<file path="config.mk">
export PLATFORM = asap7
export DESIGN_NAME = seven_seg_scan_flat
export DESIGN_NICKNAME = d
export VERILOG_FILES = /design/src/rtl/seven_seg_scan_pkg.sv /design/src/rtl/seven_seg_scan_if.sv /design/src/rtl/seven_seg_scan_bcd_to_seg.sv /design/src/rtl/seven_seg_scan.sv /design/src/flat_wrapper.sv
export SDC_FILE = /design/constraint.sdc
export NUM_CORES = 1
export LEC_CHECK = 0
export ABC_AREA = 1
export BUFFER_PORTS_ARGS = -buffer_cell BUFx2_ASAP7_75t_R
export CAP_MARGIN = 25
export CORE_UTILIZATION = 30
export CORNER = TC
export CTS_CLUSTER_DIAMETER = 5
export DETAILED_ROUTE_END_ITERATION = 8
export GPL_TIMING_DRIVEN = 0
export SYNTH_ARGS = -nofsm -noshare
export SYNTH_HDL_FRONTEND = slang
export SYNTH_SLANG_ARGS = --single-unit
</file>
<file path="constraint.sdc">
# times in ps, capacitances in fF
create_clock -name clk -period 430 [get_ports clk]
set_clock_uncertainty 10 [all_clocks]
set_input_delay 0 -clock clk [delete_from_list [all_inputs] [get_ports clk]]
set_output_delay 0 -clock clk [all_outputs]
set_load 2 [all_outputs]
</file>
<file path="src/rtl/seven_seg_scan_pkg.sv">
// Shared definitions for the seven-segment scan driver: segment patterns,
// BCD digit width and a helper that picks one digit out of a packed vector.
package seven_seg_scan_pkg;

  localparam int BCD_W   = 4;  // bits per packed BCD digit
  localparam int MAX_DIG = 8;  // widest supported display

  typedef logic [6:0] seg_t;   // seg[0]=a ... seg[6]=g, active-high

  localparam seg_t SEG_0    = 7'h3F;  // a b c d e f
  localparam seg_t SEG_1    = 7'h06;  // b c
  localparam seg_t SEG_2    = 7'h5B;  // a b d e g
  localparam seg_t SEG_3    = 7'h4F;  // a b c d g
  localparam seg_t SEG_4    = 7'h66;  // b c f g
  localparam seg_t SEG_5    = 7'h6D;  // a c d f g
  localparam seg_t SEG_6    = 7'h7D;  // a c d e f g
  localparam seg_t SEG_7    = 7'h07;  // a b c
  localparam seg_t SEG_8    = 7'h7F;  // all
  localparam seg_t SEG_9    = 7'h6F;  // a b c d f g
  localparam seg_t SEG_DASH = 7'h40;  // g only, shown for codes 10..15
  localparam seg_t SEG_OFF  = 7'h00;

  // Digit i of a packed BCD vector (digit 0 in the low nibble).
  function automatic logic [BCD_W-1:0] digit_at(
    input logic [BCD_W*MAX_DIG-1:0] packed_digits,
    input int unsigned              i
  );
    return packed_digits[i*BCD_W +: BCD_W];
  endfunction

endpackage

</file>
<file path="src/rtl/seven_seg_scan_if.sv">
// Display-side bundle: BCD digits and controls in, scanned segment/anode
// drive out. The driver sits on the slave side.
interface seven_seg_scan_if
  import seven_seg_scan_pkg::*;
#(
  parameter int NDIG = 4
);
  logic [BCD_W*NDIG-1:0] digits_in;
  logic                  sec_tick;
  logic                  blank_lz;
  seg_t                  seg;
  logic                  dp;
  logic [NDIG-1:0]       an;

  modport master (output digits_in, sec_tick, blank_lz, input seg, dp, an);
  modport slave  (input digits_in, sec_tick, blank_lz, output seg, dp, an);
endinterface

</file>
<file path="src/rtl/seven_seg_scan_bcd_to_seg.sv">
// Combinational BCD to active-high seven-segment decoder; codes above 9
// show a dash so a corrupted counter is visible rather than silent.
module bcd_to_seg
  import seven_seg_scan_pkg::*;
(
  input  logic [BCD_W-1:0] i_bcd,
  output seg_t             o_seg
);

  // Decode one digit to its segment set.
  always_comb begin
    // NOTE: assign a default before the case so every path drives o_seg and no latch is inferred.
    o_seg = SEG_DASH;
    case (i_bcd)
      4'd0:    o_seg = SEG_0;
      4'd1:    o_seg = SEG_1;
      4'd2:    o_seg = SEG_2;
      4'd3:    o_seg = SEG_3;
      4'd4:    o_seg = SEG_4;
      4'd5:    o_seg = SEG_5;
      4'd6:    o_seg = SEG_6;
      4'd7:    o_seg = SEG_7;
      4'd8:    o_seg = SEG_8;
      4'd9:    o_seg = SEG_9;
      default: o_seg = SEG_DASH;
    endcase
  end

endmodule

</file>
<file path="src/rtl/seven_seg_scan.sv">
// Time-multiplexed seven-segment driver. Each digit owns a slot of
// REFRESH_DIV cycles whose first cycle is dead time; all digits of one frame
// come from a snapshot taken at the start of the frame.
module seven_seg_scan
  import seven_seg_scan_pkg::*;
#(
  parameter int NDIG        = 4,
  parameter int REFRESH_DIV = 1000,
  parameter bit ACTIVE_LOW  = 1'b1
)(
  input  logic                  clk,
  input  logic                  rst,   // synchronous, active-low
  seven_seg_scan_if.slave       bus
);

  localparam int CNT_W = $clog2(REFRESH_DIV);
  localparam int IDX_W = $clog2(NDIG);

  logic [CNT_W-1:0]      r_cnt;
  logic [IDX_W-1:0]      r_idx;
  logic [BCD_W*NDIG-1:0] r_frame;
  logic                  r_blink;
  seg_t                  r_seg;
  logic                  r_dp;
  logic [NDIG-1:0]       r_an;

  logic                     w_cnt_wrap;
  logic                     w_idx_last;
  logic                     w_slot_active;
  logic                     w_snapshot;
  logic [31:0]              w_idx32;
  logic [BCD_W*MAX_DIG-1:0] w_frame_ext;
  logic [BCD_W*NDIG-1:0]    w_upper;
  logic [BCD_W-1:0]         w_digit;
  logic                     w_blank;
  seg_t                     w_seg_raw;
  seg_t                     w_seg_lit;
  logic                     w_dp_lit;
  logic [NDIG-1:0]          w_an_lit;

  assign w_cnt_wrap    = (r_cnt == CNT_W'(REFRESH_DIV - 1));
  assign w_idx_last    = (r_idx == IDX_W'(NDIG - 1));
  assign w_slot_active = (r_cnt != '0);
  assign w_snapshot    = (r_cnt == '0) && (r_idx == '0);
  assign w_idx32       = {{(32 - IDX_W){1'b0}}, r_idx};

  // Slot counter and digit index; a wrap of the slot moves to the next digit.
  always_ff @(posedge clk) begin
    // NOTE: sequential state uses non-blocking assignments so all registers update together at the edge.
    if (!rst) begin
      r_cnt <= '0;
      r_idx <= '0;
    end else if (w_cnt_wrap) begin
      r_cnt <= '0;
      r_idx <= w_idx_last ? '0 : r_idx + 1'b1;
    end else begin
      r_cnt <= r_cnt + 1'b1;
    end
  end

  // Frame snapshot taken in the dead cycle before digit 0, so a frame never mixes old and new digits.
  always_ff @(posedge clk) begin
    if (!rst) begin
      r_frame <= '0;
    end else if (w_snapshot) begin
      r_frame <= bus.digits_in;
    end
  end

  // Separator blink state, one toggle per second tick.
  always_ff @(posedge clk) begin
    if (!rst) begin
      r_blink <= 1'b0;
    end else if (bus.sec_tick) begin
      r_blink <= ~r_blink;
    end
  end

  // Widen the frame so the shared digit helper can index it.
  always_comb begin
    w_frame_ext                   = '0;
    w_frame_ext[BCD_W*NDIG-1:0]   = r_frame;
  end

  assign w_digit = digit_at(w_frame_ext, w_idx32);

  // Digits from idx upward are all zero exactly when the shifted frame is zero.
  assign w_upper = r_frame >> (BCD_W * w_idx32);
  assign w_blank = bus.blank_lz && (r_idx != '0) && (w_upper == '0);

  bcd_to_seg u_bcd_to_seg (
    .i_bcd (w_digit),
    .o_seg (w_seg_raw)
  );

  // Logical (active-high) drive for the current slot; dead time leaves everything off.
  always_comb begin
    w_seg_lit = SEG_OFF;
    w_dp_lit  = 1'b0;
    w_an_lit  = '0;
    if (w_slot_active) begin
      w_an_lit[r_idx] = 1'b1;
      if (!w_blank) begin
        w_seg_lit = w_seg_raw;
      end
      w_dp_lit = r_blink && (w_idx32 == 32'd2);
    end
  end

  // Output register applies the display polarity; reset drives the inactive level.
  always_ff @(posedge clk) begin
    if (!rst) begin
      r_seg <= {7{ACTIVE_LOW}};
      r_dp  <= ACTIVE_LOW;
      r_an  <= {NDIG{ACTIVE_LOW}};
    end else begin
      r_seg <= w_seg_lit ^ {7{ACTIVE_LOW}};
      r_dp  <= w_dp_lit ^ ACTIVE_LOW;
      r_an  <= w_an_lit ^ {NDIG{ACTIVE_LOW}};
    end
  end

  assign bus.seg = r_seg;
  assign bus.dp  = r_dp;
  assign bus.an  = r_an;

endmodule

</file>
<file path="src/flat_wrapper.sv">
// flat-port wrapper written by rule: the top's interface ports become plain ports
module seven_seg_scan_flat import seven_seg_scan_pkg::*;
#(
  parameter int NDIG        = 4,
  parameter int REFRESH_DIV = 1000,
  parameter bit ACTIVE_LOW  = 1'b1
)
  (clk, rst, bus_digits_in, bus_sec_tick, bus_blank_lz, bus_seg, bus_dp, bus_an);
  seven_seg_scan_if #(.NDIG(NDIG)) bus_i ();
  input  logic clk;
  input  logic rst;
  input wire logic [$bits(bus_i.digits_in)-1:0] bus_digits_in;
  input wire logic [$bits(bus_i.sec_tick)-1:0] bus_sec_tick;
  input wire logic [$bits(bus_i.blank_lz)-1:0] bus_blank_lz;
  output wire logic [$bits(bus_i.seg)-1:0] bus_seg;
  output wire logic [$bits(bus_i.dp)-1:0] bus_dp;
  output wire logic [$bits(bus_i.an)-1:0] bus_an;
  assign bus_i.digits_in = bus_digits_in;
  assign bus_i.sec_tick = bus_sec_tick;
  assign bus_i.blank_lz = bus_blank_lz;
  assign bus_seg = bus_i.seg;
  assign bus_dp = bus_i.dp;
  assign bus_an = bus_i.an;
  seven_seg_scan #(.NDIG(NDIG), .REFRESH_DIV(REFRESH_DIV), .ACTIVE_LOW(ACTIVE_LOW)) u_core (.clk(clk), .rst(rst), .bus(bus_i));
endmodule
</file>
==> summary.md, run 1 <==
| Metric | Value |
|---|---|
| Placed instance area | 37.0 um^2 |
| Setup CP Type | reg2reg |
| Sink Count | 41 |
| Non-Filler Instances | 441 |
| Setup crit end kind | register |
| Largest net degree at the start of global routing | 13 |
| H-tree depth | 2 |
| Final Util | 0.400 |
| DIE HEIGHT | 12.4 um |
| Clock Tree Buf Depth | 2 |
| Total number of vias | 2300 |
| Min Hold Slack | 4.01 ps |
| Max Cap Viol | 0 |
| DRT antenna net count | 0 |
| Total grt overflow | 0 |
| # DRC | 0 |
| Least-Margin Pin Slew | 80.9 ps |
| Detailed Routing Iterations Pass 1 | 4 |
| Wire per inst | 1.25 um |
| Fillers | 564 |
| Ys Warns | 1 |
| Commonest cells in the netlist | DFFHQNx1 (41), NAND2x1 (36), INVx1 (34), AOI21x1 (33), OAI21x1 (31) |
| Root Buffer | BUFx2 |
| TritonCTS clock tree | built |
| CP Max Fanout | 10 |
| PortBufs | 30 |
| GRT Total Usage | 0.0488 |
| Tmin final | 310 ps |
| Asr flop ratio synth | 0 |
| Worst hold path class | in2reg |
| Final hold vios | 0 |
| Core box area | 106 um^2 |
| Status | completed |
| Hold depth | 6 |
| Unrepaired setup endpoints after global routing | no |
| Final nets | 384 |
| Drt initial violations | 24 |
| Post-Place Worst Slack | 150 ps |
| R2R depth | 9 |
| Die Area | 154 um^2 |
| Placed insts | 365 |
| Max-slew violations | 0 |
| Final Cell Area | 42.6 um^2 |
| Seq/Total Area, Yosys | 0.367 |
| Setup Total Neg Slack | 0 ps |
| Yosys cell types | 28 |
| Reg clk slew, reported paths | 36 ps |
| Post-synthesis register bit count | 41 |
| Skew-Pair Late Insertion Delay | 56 ps |
| CP arrival | 344 ps |
| Syn_area_per_cell | 0.126 um^2 |
| Top cells by area, synth | DFFHQNx1 (37%), AOI21x1 (12%), OAI21x1 (11%), NAND2x1 (9.7%), NOR2x1 (6.2%) |
| Count of final setup violators | 0 |
| Final Wtd Congestion | 0.516 |
| Post-synth top flop | DFFHQNx1 |
| Total power | 260 uW |
| Syn nets | 279 |
| Worst Setup Start Kind | register |
| DRT Wirelength | 553 um |
| Yosys top cell by area | DFFHQNx1 |
| Fin crit share | 0.720 |
| IR drop worst, VDD | 1.69 mV |
| Initial core utilization | 0.306 |
| Dominant cell by count in the synthesized netlist | DFFHQNx1 |
| Synth Cell Area | 32.6 um^2 |
| WP data required | 465 ps |
| CTS Buf Count | 5 |
| Area Growth Syn to Fin | 30.6% |
| Number of antenna diodes | 0 |
| Die width | 12.4 um |
| Max-slew headroom | 0.747 |
| HPWL after detailed placement | 422 um |
| Syn Inst Count | 259 |
| Vias in the first global route | 2410 |
| Via/cell ratio | 5.22 |
| First-pass GRT wire length | 984 um |
| Row count | 38 |
| Top cell type's share of synthesized area | 0.367 |
| Share of cells above drive strength 1 | 0.381 |
| Fmax | 3230 MHz |
| Static leakage power | 36.0 nW |
| PD cells | 6100 nW/um^2 |
| Worst setup margin | 120 ps |
| I/O pin total | 32 |
==> metal layers <==
| layer | track usage | part of all wire | routed length (um) | vias up |
|---|---|---|---|---|
| M7 | 0 | 0 | 0 | - |
| M2 | 0.101 | 0.41 | 226 | 1178 |
| M6 | 0 | 0 | 0 | 0 |
| M5 | 0.0177 | 0.038 | 21 | 0 |
| M4 | 0.0166 | 0.058 | 32 | 20 |
| M1 | - | - | - | 1039 |
| M3 | 0.102 | 0.49 | 272 | 63 |
==> critical path, cell delays in order (launching register included) <==
cell	delay, ps
DFFHQNx1	73
INVx1	27
NOR2x1	16
AND3x1	25
NAND2x1	28
BUFx2	48
OAI21x1	15
BUFx2	24
AOI21x1	12
BUFx2	20
==> placed cells by master, fill, tap and decap left out <==
master / instances
BUFx2: 108
DFFHQNx1: 41
NAND2x1: 36
INVx1: 34
AOI21x1: 33
OAI21x1: 31
NOR2x1: 23
OR3x1: 8
AND3x1: 8
AND2x2: 7
AO21x1: 4
NAND2x2: 4
INVx2: 3
NOR2x2: 3
OA21x2: 3
BUFx12f: 2
INVx3: 2
OR2x2: 2
NAND3x1: 2
OR4x1: 2
BUFx3: 1
BUFx5: 1
BUFx6f: 1
AND4x1: 1
AOI22x1: 1
NOR3x1: 1
OAI22x1: 1
XOR2x2: 1
BUFx4f: 1
==> repair_timing <==
item | in CTS | in global routing
endpoints found under the hold margin | 21 | 0
setup buffers | 0 | 0
hold buffers | 68 | 0
gates resized for setup | 0 | 0
==> cells by family (layout without fill, tap and decap cells) <==
family	Yosys count	in the layout	share of synthesized area
and+or+nand+nor	97	97	0.281
AOI/OAI and AO/OA	73	73	0.258
buffers and inverters	47	153	0.0890
DFF	41	41	0.367
xor gates and xnor gates	1	1	0.00492
==> registers in the layout, indices dropped and copies added, names as in the netlist <==
name,flops
u_core.bus.seg,7
u_core.r_cnt,10
u_core.bus.dp,1
u_core.r_idx,2
u_core.bus.an,4
u_core.r_blink,1
u_core.r_frame,16
==> worst paths after layout <==
path                   startpoint                 end  slack [ps]
setup / recovery  u_core.r_cnt[3]  u_core.r_frame[14]         120
hold / removal       bus_sec_tick      u_core.r_blink           4
setup reg to reg  u_core.r_cnt[3]  u_core.r_frame[14]         120
hold reg to reg   u_core.r_cnt[7]     u_core.r_cnt[7]          46
==> area by class of cell <==
cell class | instances | area, um^2 | share of cell area
clock buffer | 7 | 0.554 | 0.0130
sequential | 41 | 12.0 | 0.281
timing repair buffer | 98 | 7.14 | 0.168
multi-input combinational | 171 | 17.7 | 0.416
clock inverter | 1 | 0.0729 | 0.00171
inverter | 38 | 1.74 | 0.0408
tap | 76 | 2.22 | 0.0521
buffer | 9 | 1.17 | 0.0274
==> where the power goes <==
group / internal, mW / total, mW / switching [mW]
registers: 0.123 / 0.130 / 0.00683
logic: 0.0336 / 0.0731 / 0.0394
clock network: 0.0193 / 0.0568 / 0.0375
total: 0.176 / 0.260 / 0.0837
(Power assumes the default switching activity.)
==> inputs of run 2 (changes only) <==
Clock period 430 ps to 310 ps, I/O delays scaled along.
==> summary.md, run 2 (same netlist as run 1, synthesis figures left out) <==
| Metric | Value |
|---|---|
| TritonCTS clock tree | built |
| Internal | 242 uW |
| Most flops, register | u_core.r_frame |
| First-pass GRT wire length | 991 um |
| Fin crit share | 0.950 |
| Area Growth Syn to Fin | 31.3% |
| Setup Total Neg Slack | 0 ps |
| Post-Place Worst Slack | 29.7 ps |
| Unrepaired setup endpoints after global routing | no |
| Wire per inst | 1.29 um |
| Count of final setup violators | 0 |
| Die width | 12.4 um |
| Share of power burned in registers | 0.504 |
| Tmin final | 295 ps |
| Fmax | 3390 MHz |
| Area of the multi-input gates | 17.7 um^2 |
| Total grt overflow | 0 |
| Worst setup margin | 15.4 ps |
| Reg clk slew, reported paths | 36 ps |
| Most frequent cells in the layout | BUFx2 (111), DFFHQNx1 (41), NAND2x1 (36) |
| HPWL after detailed placement | 422 um |
| CP Max Fanout | 10 |
| IR drop worst, VDD | 2.29 mV |
| # DRC | 0 |
| Max-slew violations | 0 |
| DIE HEIGHT | 12.4 um |
| Max FFs per register | 16 |
| Status | completed |
| Static leakage power | 36.0 nW |
| Row count | 38 |
| Detailed Routing Iterations Pass 1 | 4 |
| Sink Count | 41 |
| CP arrival | 325 ps |
| Clock network fraction of total power | 0.219 |
| Max-slew headroom | 0.750 |
| Worst Setup Start Kind | register |
| Placed insts | 365 |
| Min Hold Slack | 4.28 ps |
| Final Wtd Congestion | 0.516 |
| Number of antenna diodes | 0 |
| Setup crit end kind | register |
| Commonest non-fill, non-tap cell in the layout | BUFx2 |
| Final Util | 0.402 |
| P_sw | 115 uW |
| Die Area | 154 um^2 |
| Drt initial violations | 26 |
| Post-CTS setup buffers | 0 |
| Root Buffer | BUFx2 |
| Final hold vios | 0 |
| I/O pin total | 32 |
| Setup CP Type | reg2reg |
| PortBufs | 30 |
| Least-Margin Pin Slew | 79.9 ps |
| Core box area | 106 um^2 |
| Switch share | 0.322 |
| Vias in the first global route | 2398 |
| Total number of vias | 2349 |
| PD cells | 8350 nW/um^2 |
| Clock Tree Buf Depth | 2 |
| Worst hold path class | in2reg |
| DRT Wirelength | 573 um |
| Share of cells above drive strength 1 | 0.386 |
| Fillers | 570 |
| Logic pwr share | 0.277 |
| Max Cap Viol | 0 |
| CTS Buf Count | 5 |
| Skew-Pair Late Insertion Delay | 55 ps |
| GRT Total Usage | 0.0495 |
| Via/cell ratio | 5.29 |
| H-tree depth | 2 |
| Final nets | 387 |
| Initial core utilization | 0.306 |
| Non-Filler Instances | 444 |
| WP data required | 341 ps |
| Largest net degree at the start of global routing | 13 |
| Register area | 12.0 um^2 |
| DRT antenna net count | 0 |
==> run 2: cell types whose count changed in the layout (fill, tap and decap cells not counted), sizes merged <==
cell / previous run / this run
BUF: 114 / 117
==> run 2: area by class of cell <==
class / instances / area share
multi-input combinational: 171 / 0.414
clock inverter: 1 / 0.00170
sequential: 41 / 0.279
buffer: 9 / 0.0273
tap: 76 / 0.0518
clock buffer: 7 / 0.0129
inverter: 38 / 0.0405
timing repair buffer: 101 / 0.172
==> run 2: through the flow <==
step           area, um^2  power [mW]
2_1_floorplan        32.6       0.254
3_3_place_gp         37.0       0.269
3_5_place_dp         37.0       0.269
4_1_cts              42.8       0.360
5_1_grt              42.8       0.371
6_report             42.8       0.357
==> run 2: final timing paths <==
check / start / endpoint / slack, ps / cells after the start
worst min-delay path: bus_sec_tick / u_core.r_blink / 4 / 6
worst max-delay path: u_core.r_cnt[3] / u_core.r_frame[14] / 15 / 8
worst max register to register: u_core.r_cnt[3] / u_core.r_frame[14] / 15 / 8
worst min register to register: u_core.r_frame[3] / u_core.r_frame[3] / 42 / 1
==> run 2: what timing repair did <==
| action | CTS | global route |
|---|---|---|
| hold endpoints to repair | 21 | 0 |
| hold buffers | 71 | 0 |
| gates resized for setup | 0 | 0 |
| setup endpoints to repair | 0 | 0 |
==> run 2: power groups by stage <==
stage	Clock [mW]	Combinational (mW)	Sequential (mW)
2_1_floorplan	0	0.0682	0.186
3_3_place_gp	0	0.0817	0.187
3_5_place_dp	0	0.0823	0.187
4_1_cts	0.0805	0.0995	0.180
5_1_grt	0.0848	0.105	0.181
6_report	0.0781	0.0991	0.180
==> run 2: critical path, stage by stage, from the launching register on <==
cell and delay, ps:
DFFHQNx1 72, INVx1 27, NOR2x1 16, AND3x1 24, NAND2x1 28, BUFx2 48
OAI21x1 16, BUFx2 24, AOI21x1 12
==> run 2: per-layer routing <==
layer  up-vias  track usage  wire, um
M4          19       0.0168        41
M1        1045            -         -
M5           0       0.0182        22
M3          83        0.106       284
M2        1202       0.0998       224
M6           0            0         0
M7           -            0         0
